$ cat config.mk
export PLATFORM = ihp-sg13g2
export DESIGN_NAME = alu_pipe
export DESIGN_NICKNAME = d
export VERILOG_FILES = /design/src/rtl/alu_pipe.sv
export SDC_FILE = /design/constraint.sdc
export NUM_CORES = 1
export LEC_CHECK = 0
export BUFFER_PORTS_ARGS = -buffer_cell sg13g2_buf_2
export CAP_MARGIN = 20
export CORE_UTILIZATION = 52
export CTS_CLUSTER_DIAMETER = 80
export CTS_CLUSTER_SIZE = 5
export DETAILED_ROUTE_END_ITERATION = 6
export PLACE_DENSITY_LB_ADDON = 0.12
export SYNTH_ARGS = -nofsm -noshare
export SYNTH_HDL_FRONTEND = slang
export SYNTH_SLANG_ARGS = --single-unit
export TNS_END_PERCENT = 10
$ cat constraint.sdc
create_clock -name clk -period 5 [get_ports clk]
set_input_delay 1 -clock clk [delete_from_list [all_inputs] [get_ports clk]]
set_output_delay 1 -clock clk [all_outputs]
set_load 0.005 [all_outputs]
$ cat src/rtl/alu_pipe.sv
// alu_pipe: two-stage valid/ready ALU (operand register stage, result+flags register stage).
// Build option: define ALU_SAT_EN for saturating ADD/SUB; the default build wraps modulo 2^WIDTH.
module alu_pipe #(
  parameter int WIDTH = 8
) (
  input  logic             clk,
  input  logic             rst_n,
  input  logic             in_valid,
  output logic             in_ready,
  input  logic [WIDTH-1:0] A,
  input  logic [WIDTH-1:0] B,
  input  logic [3:0]       ALU_Sel,
  output logic [WIDTH-1:0] ALU_Out,
  output logic             CarryOut,
  output logic             Zero,
  output logic             Overflow,
  output logic             Negative,
  output logic             out_valid,
  input  logic             out_ready
);

  typedef struct packed {
    logic [WIDTH-1:0] res;
    logic             carry;
    logic             ovf;
  } alu_res_t;

  localparam logic [WIDTH-1:0] ONES = {WIDTH{1'b1}};
  localparam logic [WIDTH-1:0] ZERO = {WIDTH{1'b0}};
  localparam logic [WIDTH-1:0] ONE  = {{(WIDTH-1){1'b0}}, 1'b1};

  // Result and raw carry/overflow for one operand set; saturation is applied after the flags are formed.
  function automatic alu_res_t alu_eval(
    input logic [WIDTH-1:0] a,
    input logic [WIDTH-1:0] b,
    input logic [3:0]       sel
  );
    alu_res_t             r;
    logic [WIDTH:0]       sum;
    logic [WIDTH:0]       diff;
    logic [2*WIDTH-1:0]   prod;
    logic [WIDTH-1:0]     divisor;
    r.res   = ZERO;
    r.carry = 1'b0;
    r.ovf   = 1'b0;
    sum     = {1'b0, a} + {1'b0, b};
    diff    = {1'b0, a} - {1'b0, b};
    prod    = {ZERO, a} * {ZERO, b};
    divisor = (b == ZERO) ? ONE : b;
    case (sel)
      4'h0: begin
        r.carry = sum[WIDTH];
        r.ovf   = (a[WIDTH-1] == b[WIDTH-1]) && (sum[WIDTH-1] != a[WIDTH-1]);
`ifdef ALU_SAT_EN
        r.res   = sum[WIDTH] ? ONES : sum[WIDTH-1:0];
`else
        r.res   = sum[WIDTH-1:0];
`endif
      end
      4'h1: begin
        r.carry = diff[WIDTH];
        r.ovf   = (a[WIDTH-1] != b[WIDTH-1]) && (diff[WIDTH-1] != a[WIDTH-1]);
`ifdef ALU_SAT_EN
        r.res   = diff[WIDTH] ? ZERO : diff[WIDTH-1:0];
`else
        r.res   = diff[WIDTH-1:0];
`endif
      end
      4'h2: begin
        r.res = prod[WIDTH-1:0];
        r.ovf = (prod[2*WIDTH-1:WIDTH] != ZERO);
      end
      4'h3: begin
        r.res = (b == ZERO) ? ONES : (a / divisor);
        r.ovf = (b == ZERO);
      end
      4'h4: begin
        r.res   = {a[WIDTH-2:0], 1'b0};
        r.carry = a[WIDTH-1];
      end
      4'h5: begin
        r.res   = {1'b0, a[WIDTH-1:1]};
        r.carry = a[0];
      end
      4'h6: r.res = {a[WIDTH-2:0], a[WIDTH-1]};
      4'h7: r.res = {a[0], a[WIDTH-1:1]};
      4'h8: r.res = a & b;
      4'h9: r.res = a | b;
      4'hA: r.res = a ^ b;
      4'hB: r.res = ~(a | b);
      4'hC: r.res = ~(a & b);
      4'hD: r.res = ~(a ^ b);
      4'hE: r.res = {{(WIDTH-1){1'b0}}, (a > b)};
      4'hF: r.res = {{(WIDTH-1){1'b0}}, (a == b)};
      default: r.res = ZERO;
    endcase
    return r;
  endfunction

  logic             s1_valid_r;
  logic [WIDTH-1:0] a_r;
  logic [WIDTH-1:0] b_r;
  logic [3:0]       sel_r;
  logic             s2_valid_r;
  logic             s1_adv_s;
  logic             s2_adv_s;
  alu_res_t         alu_s;
  logic             zero_s;
  logic             neg_s;

  // Handshake: a stage may load when it is empty or its contents move on this cycle.
  always_comb begin
    s2_adv_s = !s2_valid_r || out_ready;
    s1_adv_s = !s1_valid_r || s2_adv_s;
    in_ready = s1_adv_s;
  end

  // Stage-2 datapath: evaluate the operation held in stage 1 and derive Zero/Negative from the final result.
  always_comb begin
    alu_s  = alu_eval(a_r, b_r, sel_r);
    zero_s = (alu_s.res == ZERO);
    neg_s  = alu_s.res[WIDTH-1];
  end

  // Stage 1: operand register.
  always_ff @(posedge clk or negedge rst_n) begin
    if (!rst_n) begin
      s1_valid_r <= 1'b0;
      a_r        <= ZERO;
      b_r        <= ZERO;
      sel_r      <= 4'h0;
    end else if (s1_adv_s) begin
      s1_valid_r <= in_valid;
      if (in_valid) begin
        a_r   <= A;
        b_r   <= B;
        sel_r <= ALU_Sel;
      end
    end
  end

  // Stage 2: result/flag register; the outputs are forced to zero whenever no result is held.
  always_ff @(posedge clk or negedge rst_n) begin
    if (!rst_n) begin
      s2_valid_r <= 1'b0;
      ALU_Out    <= ZERO;
      CarryOut   <= 1'b0;
      Zero       <= 1'b0;
      Overflow   <= 1'b0;
      Negative   <= 1'b0;
    end else if (s2_adv_s) begin
      s2_valid_r <= s1_valid_r;
      if (s1_valid_r) begin
        ALU_Out  <= alu_s.res;
        CarryOut <= alu_s.carry;
        Zero     <= zero_s;
        Overflow <= alu_s.ovf;
        Negative <= neg_s;
      end else begin
        ALU_Out  <= ZERO;
        CarryOut <= 1'b0;
        Zero     <= 1'b0;
        Overflow <= 1'b0;
        Negative <= 1'b0;
      end
    end
  end

  assign out_valid = s2_valid_r;

endmodule

After elaboration in Yosys (flattened, before gate mapping) --
Index checks and enable logic that the tools add are counted. Widths: inputs -> output; s select.
Word-level totals: flip-flop bits (word level) 34, output and inout bits 14
Cells by class: $add $sub $neg 2, $mul 1, div/mod/pow operators 1, $lt $le $gt $ge 1, eq/ne operators 20, mux-type cells 10, bitwise logic cells 6, reduce and logical (&&, ||, !) cells 11
Operators with widths (number):
- $pmux 8 s16 | 1
- $eq 4x4->1 const B | 8
- $mux 8 | 3
- $not 8->8 | 3
- $eq 4x3->1 const B | 4
- $logic_not 8->1 | 2
- $mul 8x8->16 | 1
- $add 8x8->9 | 1
- $sub 8x8->9 | 1
- $and 8x8->8 | 1
- $div 8x8->8 | 1
- $eq 4x2->1 const B | 2
- $eq 8x8->1 | 1
- $gt 8x8->1 | 1
- $or 8x8->8 | 1
- $pmux 1 s4 | 2
- $reduce_bool 8->1 | 1
- $xor 8x8->8 | 1
- $eq 4x1->1 const B | 1
- $logic_not 4->1 | 1
- $mux 1 | 4
- $ne 1x1->1 | 3
- $logic_and 1x1->1 | 2
- $logic_not 1->1 | 2
- other kinds (3) | 4

Longest topological paths before layout --
Gate-level depths: netlist of run 1.
word-level depth 7, depth in mapped cells 35, depth with buffers taken out 25

Least setup slack after synthesis of run 1 --
OpenSTA, ideal clock, no wires.
kind register to register, start point reg b_r[5], end point reg ALU_Out[0], data arrival time 4356 ps, setup slack 527 ps, stages on the path, launching flop included 35, buffers on the path 9, period minus slack after synthesis 4473 ps, cells stage by stage dfrbpq_1 buf_16 nor4_2 and2_1 buf_8 or2_1 a21o_1 buf_4 mux2_2 a221oi_1 buf_8 or3_1 nand3_1 buf_2 a22oi_1 mux2_1 buf_1 or2_1 buf_1 o21ai_1 o21ai_1 buf_4 a21o_1 a221oi_1 a221oi_1 nor4_2 a221oi_1 buf_4 or4_1 a221oi_1 nand4_1 a22oi_1 nand4_1 nand3_1 a21o_1
Between the ends: word-level cells in the longest chain between the ends 6, elaborated cells on any way between the ends 8
RTL lines:
- start, declared | RTL line 102 | logic [WIDTH-1:0] b_r;
- start signal, assigned | RTL line 130 | b_r <= ZERO;
- start signal, assigned | RTL line 136 | b_r <= B;
- $logic_not 8->1 | RTL line 49, 74
- $mux 8 | RTL line 49 | divisor = (b == ZERO) ? ONE : b;
- $div 8x8->8 | RTL line 74 | r.res = (b == ZERO) ? ONES : (a / divisor);
- $mux 8 | RTL line 74
- $pmux 8 s16 (*) | RTL line 50 | case (sel)
- $mux 8 (*) | RTL line 153 | if (s1_valid_r) begin
- end signal, assigned | RTL line 154 | ALU_Out <= alu_s.res;
- end, declared | RTL line 13 | output logic [WIDTH-1:0] ALU_Out,
Mark *: on every way between the ends. The rest lies on a longest branch, timed or not. A chain may end at the register's enable or synchronous reset.

Final worst setup path of run 1 --
start point reg a_r[7], end point reg ALU_Out[0]
Between the ends: word-level cells in the longest chain between the ends 4, elaborated cells on any way between the ends 6
RTL lines:
- start, declared | RTL line 101 | logic [WIDTH-1:0] a_r;
- start signal, assigned | RTL line 129 | a_r <= ZERO;
- start signal, assigned | RTL line 135 | a_r <= A;
- $div 8x8->8 | RTL line 74
- $mux 8 | RTL line 74
- $pmux 8 s16 (*) | RTL line 50
- $mux 8 (*) | RTL line 153
Marked as above.

==> impl_metrics.json, run 1 <==
{
  "antenna_cells": 0,
  "synth-warning-count": 1,
  "cp_max_fo": 6,
  "tritoncts": "built",
  "crit_arrival_ns": 4.95,
  "synth.top_cells.by_area": "dfrbpq_1 13%, o21ai_1 9.3%, nand2_1 8.2%",
  "internal-power_mw": 1.10,
  "cts_made_buffers": 9,
  "grt_usage_pct": 12.4,
  "drive_gt1_share_pct": 7.82,
  "p_switching_mw": 1.01,
  "h-tree-depth": 3,
  "dr.pass1.iters": 5,
  "viasPerCell": 7.05,
  "grt_max_degree": 9,
  "skew_ns": 0.00665,
  "setup_violations": 0,
  "crit_top_cell": "a221oi_1",
  "holdCritPathClass": "reg2reg",
  "fin_crit_ns": 4.89,
  "port_buffers": 37,
  "dr_wl_metal4_um": 2620,
  "path_clk_slew_ns": 0.03,
  "cp.required_ns": 5.06,
  "initial_utilization_pct": 52.9,
  "yosysTopAreaCell": "dfrbpq_1",
  "hold_viol": 0,
  "antenna_found_initial": 0,
  "syn_nets": 1132,
  "netlist_instances": 1108,
  "slew_headroom_pct": 72.4,
  "ys_types": 35,
  "cts_num_sinks": 33,
  "fp.dieW_um": 188,
  "metal2_length_um": 16200,
  "io_pins": 38,
  "ctsLongestPathBuffers": 2,
  "wl_metal3_um": 15300,
  "finalWirelength_um": 34300,
  "gp_congestion": 0.532,
  "p_total_mw": 2.11,
  "ir_worst_vdd_mv": 3.04,
  "drv_fanout": 0,
  "end_kind": "flop",
  "leakagePower_nw": 663,
  "hold_buffers": 0,
  "drc": 0,
  "rows": 40,
  "slew_viol_final": 0,
  "power_frac_clock_pct": 10.8,
  "status": "complete, no violations",
  "yosysSeqAreaShare_pct": 13.2,
  "drtIter0Drc": 738,
  "dpl.hpwl_um": 26600,
  "power.share.switching_pct": 47.8,
  "startpoint_type": "flop",
  "avgSynthCellArea_sq_um": 11.1,
  "worstSetupPathType": "reg2reg",
  "gr-total-overflow": 0,
  "top_layer_used": "Metal5",
  "design.core.area_sq_um": 23200,
  "crit_path_max_incr_delay_ns": 0.26,
  "worst_slew_pin_slew_ns": 0.692,
  "taps": 0,
  "powerDensity_nw_per_um2": 159,
  "vias": 8655,
  "synth.ff_latch_count": 33,
  "dieArea_sq_um": 35500,
  "fin_nets": 1246,
  "grt_pass1_vias": 8061,
  "clk_latency_ns": 0.18,
  "syn_to_final_growth_pct": 8.50,
  "netlist.area_leader.share_pct": 13.2,
  "post_drt_wl_per_cell_um": 27.9,
  "fin_tns_setup_ns": 0,
  "ys.flop_type": "dfrbpq_1",
  "cap_violations": 0,
  "crit_slowest_cell": "dfrbpq_1",
  "synth_area_sq_um": 12200,
  "fin_crit_sh_pct": 97.8,
  "fmax_ghz": 0.205,
  "die_y_um": 188,
  "p_comb_share_pct": 68.2,
  "seq_power_share_pct": 21.0,
  "route.antenna.remaining_nets": 0,
  "root_buffer": "buf_8",
  "grt_pass1_wl_um": 52400
}
path summary, 6_finish.rpt:
check,startpoint,endpoint,slack (ns),cells after the start
worst max register to register,a_r[7],ALU_Out[0],0.11,30
worst max-delay path,a_r[7],ALU_Out[0],0.11,30
worst min register to register,ALU_Out[5],ALU_Out[5],0.28,2
min in group asynchronous,rst_n,sel_r[2],1.06,1
max in group asynchronous,rst_n,a_r[5],2.99,5
worst min-delay path,ALU_Out[5],ALU_Out[5],0.28,2
metal layers:
layer | up-vias | GRT usage, %
Metal4 | 9 | 0.565
Metal5 | - | 0
Metal3 | 487 | 20.0
Metal1 | 4139 | -
Metal2 | 4020 | 30.0
state kept, by name, summed over array words and instances, names as in the netlist:
signal,flops
b_r,8
out_valid,1
sel_r,4
a_r,8
CarryOut,1
Zero,1
s1_valid_r,1
ALU_Out,8
Overflow,1
placed cells by master (no fill, tap or decap), drive strengths merged, types with 32 or more instances in the layout:
cell    instances
a21o           33
a21oi          85
a221oi         36
buf           222
dfrbpq         33
inv            45
mux2           38
nand2         138
nand3          50
nor2          108
nor3           35
o21ai         125
xnor2          56
xor2           32
cells in the mapped netlist, types with 18 or more instances:
master / number
a21oi_1: 82
and2_1: 26
nand3_1: 50
nor2_1: 108
nor3_1: 33
inv_1: 38
dfrbpq_1: 33
nand4_1: 28
mux2_1: 37
xnor2_1: 56
xor2_1: 32
a21o_1: 33
nor2b_1: 18
nand2b_1: 27
buf_1: 88
nand2_1: 138
a221oi_1: 36
o21ai_1: 125
a22oi_1: 28
kinds of logic (layout without fill, tap and decap cells):
group,Yosys count,after routing,synth area share [%]
flops,33,33,13.2
buf+inv,148,267,9.53
mux,38,38,5.64
compound gates,307,307,25.9
xor+xnor,88,88,10.4
simple gates,494,494,35.3
metrics by stage:
step	cell area (sq um)	worst slack [ns]	cells	util (%)	hold WS, ns
6_report	13300	0.112	1227	57.4	0.284
5_1_grt	13300	-0.152	1227	57.4	0.299
4_1_cts	12800	0.00363	1182	55.4	0.286
3_5_place_dp	12500	-0.0825	1160	54.1	0.276
3_3_place_gp	12500	0.116	1160	54.1	0.276
2_1_floorplan	12200	0.527	1108	-	0.270
power by group through the flow:
stage	Combinational, mW	Clock (mW)	Sequential [mW]
finish	1.44	0.227	0.443
global route	1.56	0.242	0.447
CTS	1.34	0.229	0.440
detailed placement	1.32	0	0.443
global placement	1.32	0	0.442
floorplan	1.04	0	0.426
final cells by class:
class / count / area (sq um)
clock inverter: 7 / 38.1
sequential: 33 / 1630
timing repair buffer: 213 / 1670
fill: 1403 / 9860
clock buffer: 9 / 212
inverter: 38 / 207
multi-input combinational: 927 / 9540
critical path, delay by kind of cell, from the launching register on:
| kind | cells | cell delay [ns] |
|---|---|---|
| multiplexers | 3 | 0.49 |
| buffers and inverters | 5 | 0.59 |
| AND/OR/NAND/NOR | 9 | 1.44 |
| AO/OA/AOI/OAI | 13 | 1.99 |
| flip-flops | 1 | 0.26 |
repair_timing:
action | 4_1_cts | 5_1_grt
pin swaps | 2 | 37
setup endpoints to repair | 2 | 2
resized for setup | 0 | 37
setup buffers | 6 | 45
(Power assumes the default switching activity.)
==> run 2, diff against run 1 <==
- GPL_TIMING_DRIVEN: default -> 0
==> run 2 against run 1 <==
The flow now finishes with violations (negative setup slack). Power is 7.2% higher. Count of clock-buffer cells in the layout stayed put. Non-clock buffer count is 81 higher. Clock skew is 0.0014 ns higher. Global-route usage is 2.4 points higher. Combinational power is 10% higher.
==> impl_metrics.json, run 2 (synthesized netlist as in run 1, its figures left out) <==
{
  "status": "complete, but fails checks",
  "violations": "negative setup slack",
  "p_total_mw": 2.26,
  "crit_arrival_ns": 5.24,
  "cap_violations": 0,
  "fin_nets": 1327,
  "finalWirelength_um": 40700,
  "grt_pass1_wl_um": 60000,
  "fmax_ghz": 0.193,
  "fin_cells": 1308,
  "initial_utilization_pct": 52.9,
  "post_drt_wl_per_cell_um": 31.1,
  "grt_usage_pct": 14.8,
  "hold_depth": 2,
  "setup_violations": 2,
  "drc": 0,
  "cts_made_buffers": 9,
  "gp_congestion": 0.559,
  "worstSetupPathType": "reg2reg",
  "power_frac_clock_pct": 10.5,
  "antenna_found_initial": 0,
  "postLayoutCellArea_sq_um": 14100,
  "die_y_um": 188,
  "fin_util_pct": 60.9,
  "numPlacedInstances": 1223,
  "vias": 9215,
  "cp.required_ns": 5.06,
  "rows": 40,
  "fp.dieW_um": 188,
  "power.share.switching_pct": 48.3,
  "route.antenna.remaining_nets": 0,
  "drtIter0Drc": 909,
  "fin_tns_setup_ns": -0.315,
  "cp_max_fo": 8,
  "postLayoutSetupSlackWorst_ns": -0.180,
  "crit_top_cell": "buf_1",
  "drive_gt1_share_pct": 9.10,
  "multi_input_area_sq_um": 9550,
  "layout_common_cells": "217 x buf_1, 135 x nand2_1, 125 x o21ai_1, 106 x nor2_1, 75 x a21oi_1",
  "powerDensity_nw_per_um2": 160,
  "holdCritPathClass": "reg2reg",
  "crit_path_max_incr_delay_ns": 0.26,
  "regArea_sq_um": 1620,
  "dieArea_sq_um": 35500,
  "tritoncts": "built",
  "startpoint_type": "flop",
  "port_buffers": 37,
  "cts_num_sinks": 33,
  "grt_max_degree": 9,
  "root_buffer": "buf_8",
  "slew_viol_final": 0,
  "seq_power_share_pct": 19.0,
  "skew_ns": 0.00806,
  "viasPerCell": 7.05,
  "h-tree-depth": 3,
  "ctsLongestPathBuffers": 2,
  "drv_fanout": 0,
  "io_pins": 38,
  "gr-total-overflow": 0,
  "internal-power_mw": 1.17,
  "crit_slowest_cell": "a221oi_1",
  "dpl.hpwl_um": 31700,
  "fin_crit_ns": 5.18,
  "dpl_cell_area_sq_um": 13100,
  "worst-r2r-cell-count": 45,
  "final.fill_count": 1399,
  "p_switching_mw": 1.09,
  "layout_commonest_cell": "buf_1",
  "top_regs": "ALU_Out x8, a_r x8, b_r x8",
  "grt_pass1_vias": 8617,
  "p_comb_share_pct": 70.6,
  "rsz0062_at_grt": "true",
  "syn_to_final_growth_pct": 15.1,
  "slew_headroom_pct": 66.7,
  "fin_crit_sh_pct": 104,
  "taps": 0,
  "path_clk_slew_ns": 0.03,
  "ir_worst_vdd_mv": 5.14,
  "hold_viol": 0,
  "antenna_cells": 0,
  "dr.pass1.iters": 5,
  "end_kind": "flop",
  "leakagePower_nw": 619,
  "design.core.area_sq_um": 23200,
  "worst_slew_pin_slew_ns": 0.835,
  "clk_latency_ns": 0.18
}
==> run 2: cell count changes in the layout (fill, tap and decap cells not counted), sizes merged <==
| cell | previous run | this run |
|---|---|---|
| buf | 222 | 303 |
==> run 2: worst paths after layout <==
path                         endpoint  startpoint  slack [ns]
setup / recovery           ALU_Out[0]      b_r[1]       -0.18
hold / removal               CarryOut    CarryOut        0.28
setup reg to reg           ALU_Out[0]      b_r[1]       -0.18
hold reg to reg              CarryOut    CarryOut        0.28
max in group asynchronous      b_r[1]       rst_n        3.28
min in group asynchronous      b_r[2]       rst_n        1.04
==> run 2: metrics by stage <==
stage	setup WS (ns)	hold WS, ns
2_1_floorplan	0.527	0.270
3_3_place_gp	-0.269	0.276
3_5_place_dp	-0.769	0.282
4_1_cts	0.00234	0.290
5_1_grt	-0.549	0.302
6_report	-0.180	0.284
==> run 2: layout make-up <==
class                   instances  share of cell area (%)
clock buffers                   9                    1.51
repair buffers                188                    11.1
multi-input cells             927                    67.7
plain buffers                 106                    6.41
inverters                      38                    1.48
clock inverters                 7                   0.270
flip-flops and latches         33                    11.5
==> run 2: per-layer routing <==
metal	part of all wire [%]	routed length, um	track usage, %	up-vias
Metal1	-	-	-	4297
Metal2	43	17400	34.6	4187
Metal3	44	18100	24.0	688
Metal4	12	4950	1.71	43
Metal5	0.80	326	0.0489	-
==> run 2: power groups by stage <==
stage / Clock [mW] / Combinational, mW / Sequential, mW
3_5_place_dp: 0 / 1.43 / 0.429
2_1_floorplan: 0 / 1.04 / 0.426
4_1_cts: 0.235 / 1.49 / 0.426
5_1_grt: 0.247 / 1.71 / 0.431
6_report: 0.236 / 1.59 / 0.429
3_3_place_gp: 0 / 1.37 / 0.427
==> run 2: critical path, delay by kind of cell, from the launching register on <==
| family | cells | cell delay, ns |
|---|---|---|
| AOI/OAI and AO/OA | 12 | 1.51 |
| xor gates and xnor gates | 2 | 0.31 |
| DFF | 1 | 0.17 |
| buffers and inverters | 21 | 1.77 |
| and+or+nand+nor | 10 | 1.26 |
==> run 2: what timing repair did <==
action	CTS	global route
setup buffers	42	32
setup endpoints to repair	4	3
pin swaps	30	35
resized for setup	16	29
hold buffers	0	0
==> run 3, diff against run 2 <==
- clock period: 5 -> 6.17 ns (I/O delays scaled with it)
==> run 3 against run 2 <==
The flow now finishes without violations. Final cell count is 5.1% lower. Die area did not move. Count of clock-buffer cells in the layout unchanged. Global-route usage fell by 0.28 points. Routed wire length is 4.2% lower. Largest power group unchanged. Critical endpoint unchanged. Critical path depth is 8 lower. Highest routed layer unchanged. Flip-flop and latch count is the same. Worst setup slack improved by 0.65 ns. Core utilization down 2.9 points.
==> impl_metrics.json, run 3 (synthesized netlist as in run 1, its figures left out) <==
{
  "status": "complete, no violations",
  "fmax_ghz": 0.176,
  "p_total_mw": 1.74,
  "drv_fanout": 0,
  "drive_gt1_share_pct": 6.53,
  "postLayoutSetupSlackWorst_ns": 0.474,
  "dr.pass1.iters": 5,
  "r2r-start": "b_r[5]",
  "die_y_um": 188,
  "fin_nets": 1260,
  "top_regs": "ALU_Out x8, a_r x8, b_r x8",
  "dpl_cell_area_sq_um": 13100,
  "fin_tns_setup_ns": 0,
  "root_buffer": "buf_8",
  "hold_depth": 2,
  "crit_top_cell": "a221oi_1",
  "startpoint_type": "flop",
  "hold_buffers": 0,
  "setup_violations": 0,
  "hold_viol": 0,
  "design.core.area_sq_um": 23200,
  "pre_cts_ws_ns": 0.401,
  "crit_arrival_ns": 5.76,
  "ctsLongestPathBuffers": 2,
  "layout_common_cells": "167 x buf_1, 138 x nand2_1, 125 x o21ai_1, 108 x nor2_1, 82 x a21oi_1",
  "io_pins": 38,
  "powerDensity_nw_per_um2": 130,
  "seq_power_share_pct": 19.8,
  "antenna_cells": 0,
  "worst_slew_pin_slew_ns": 0.864,
  "crit_path_max_incr_delay_ns": 0.25,
  "slew_headroom_pct": 65.6,
  "cts_num_sinks": 33,
  "cp_max_fo": 8,
  "path_clk_slew_ns": 0.03,
  "p_comb_share_pct": 69.3,
  "slew_viol_final": 0,
  "leakagePower_nw": 653,
  "grt_pass1_vias": 8416,
  "crit_start": "b_r[5]",
  "route.antenna.remaining_nets": 0,
  "cts_made_buffers": 9,
  "dieArea_sq_um": 35500,
  "power_frac_clock_pct": 10.9,
  "rsz0062_at_grt": "false",
  "port_buffers": 37,
  "vias": 8870,
  "holdCritPathClass": "reg2reg",
  "fin_cells": 1241,
  "fin_crit_ns": 5.70,
  "initial_utilization_pct": 52.9,
  "worstSetupPathType": "reg2reg",
  "fin_crit_sh_pct": 92.3,
  "numPlacedInstances": 1223,
  "grt_usage_pct": 14.5,
  "cap_violations": 0,
  "rows": 40,
  "ir_worst_vdd_mv": 4.55,
  "gp_congestion": 0.559,
  "fp.dieW_um": 188,
  "dpl.hpwl_um": 31700,
  "end_kind": "flop",
  "finalWirelength_um": 39000,
  "whs_ns": 0.284,
  "syn_to_final_growth_pct": 9.54,
  "post_drt_wl_per_cell_um": 31.4,
  "layout_commonest_cell": "buf_1",
  "drtIter0Drc": 792,
  "taps": 0,
  "clk_latency_ns": 0.18,
  "gr-total-overflow": 0,
  "postLayoutCellArea_sq_um": 13400,
  "fin_util_pct": 57.9,
  "p_switching_mw": 0.847,
  "crit_slowest_cell": "a221oi_1",
  "grt_pass1_wl_um": 58800,
  "antenna_found_initial": 0,
  "tritoncts": "built",
  "skew_ns": 0.00660,
  "worst-r2r-cell-count": 37,
  "internal-power_mw": 0.894,
  "viasPerCell": 7.15,
  "hp-start": "CarryOut",
  "drc": 0,
  "h-tree-depth": 3,
  "grt_max_degree": 9,
  "cp.required_ns": 6.23,
  "power.share.switching_pct": 48.6
}
run 3: cell count changes in the layout (fill, tap and decap cells not counted), sizes merged:
cell	delta
buf	-67
run 3: per-layer routing:
metal,wire [um],vias up,track usage [%]
Metal1,-,4164,-
Metal2,16500,4049,33.8
Metal3,17800,624,23.9
Metal4,4520,33,1.41
Metal5,241,-,0.0489
run 3: power groups by stage:
| stage | registers, mW | logic, mW | clock network (mW) |
|---|---|---|---|
| CTS | 0.345 | 1.17 | 0.190 |
| finish | 0.345 | 1.21 | 0.190 |
| global placement | 0.346 | 1.11 | 0 |
| detailed placement | 0.347 | 1.16 | 0 |
| global route | 0.347 | 1.30 | 0.200 |
| floorplan | 0.345 | 0.844 | 0 |
run 3: final timing paths:
check                              to  slack, ns
max in group asynchronous      b_r[1]       4.22
setup / recovery           ALU_Out[0]       0.47
hold / removal               CarryOut       0.28
hold reg to reg              CarryOut       0.28
setup reg to reg           ALU_Out[0]       0.47
min in group asynchronous      b_r[2]       1.28
run 3: final cells by class:
type                    instances  area [sq um]
inverters                      38           207
plain buffers                 110           960
clock inverters                 7          38.1
multi-input cells             927          9460
flip-flops and latches         33          1620
clock buffers                   9           212
fillers                      1429          9740
repair buffers                117           918
run 3: critical path, delay by kind of cell (launching register included):
family,cells,cell delay [ns]
compound gates,13,1.97
buf+inv,12,1.51
flops,1,0.20
mux,1,0.18
simple gates,11,1.72
run 3: timing repair:
action | CTS | global route
resized for setup | 0 | 0
setup buffers | 0 | 2
setup endpoints to repair | 0 | 2
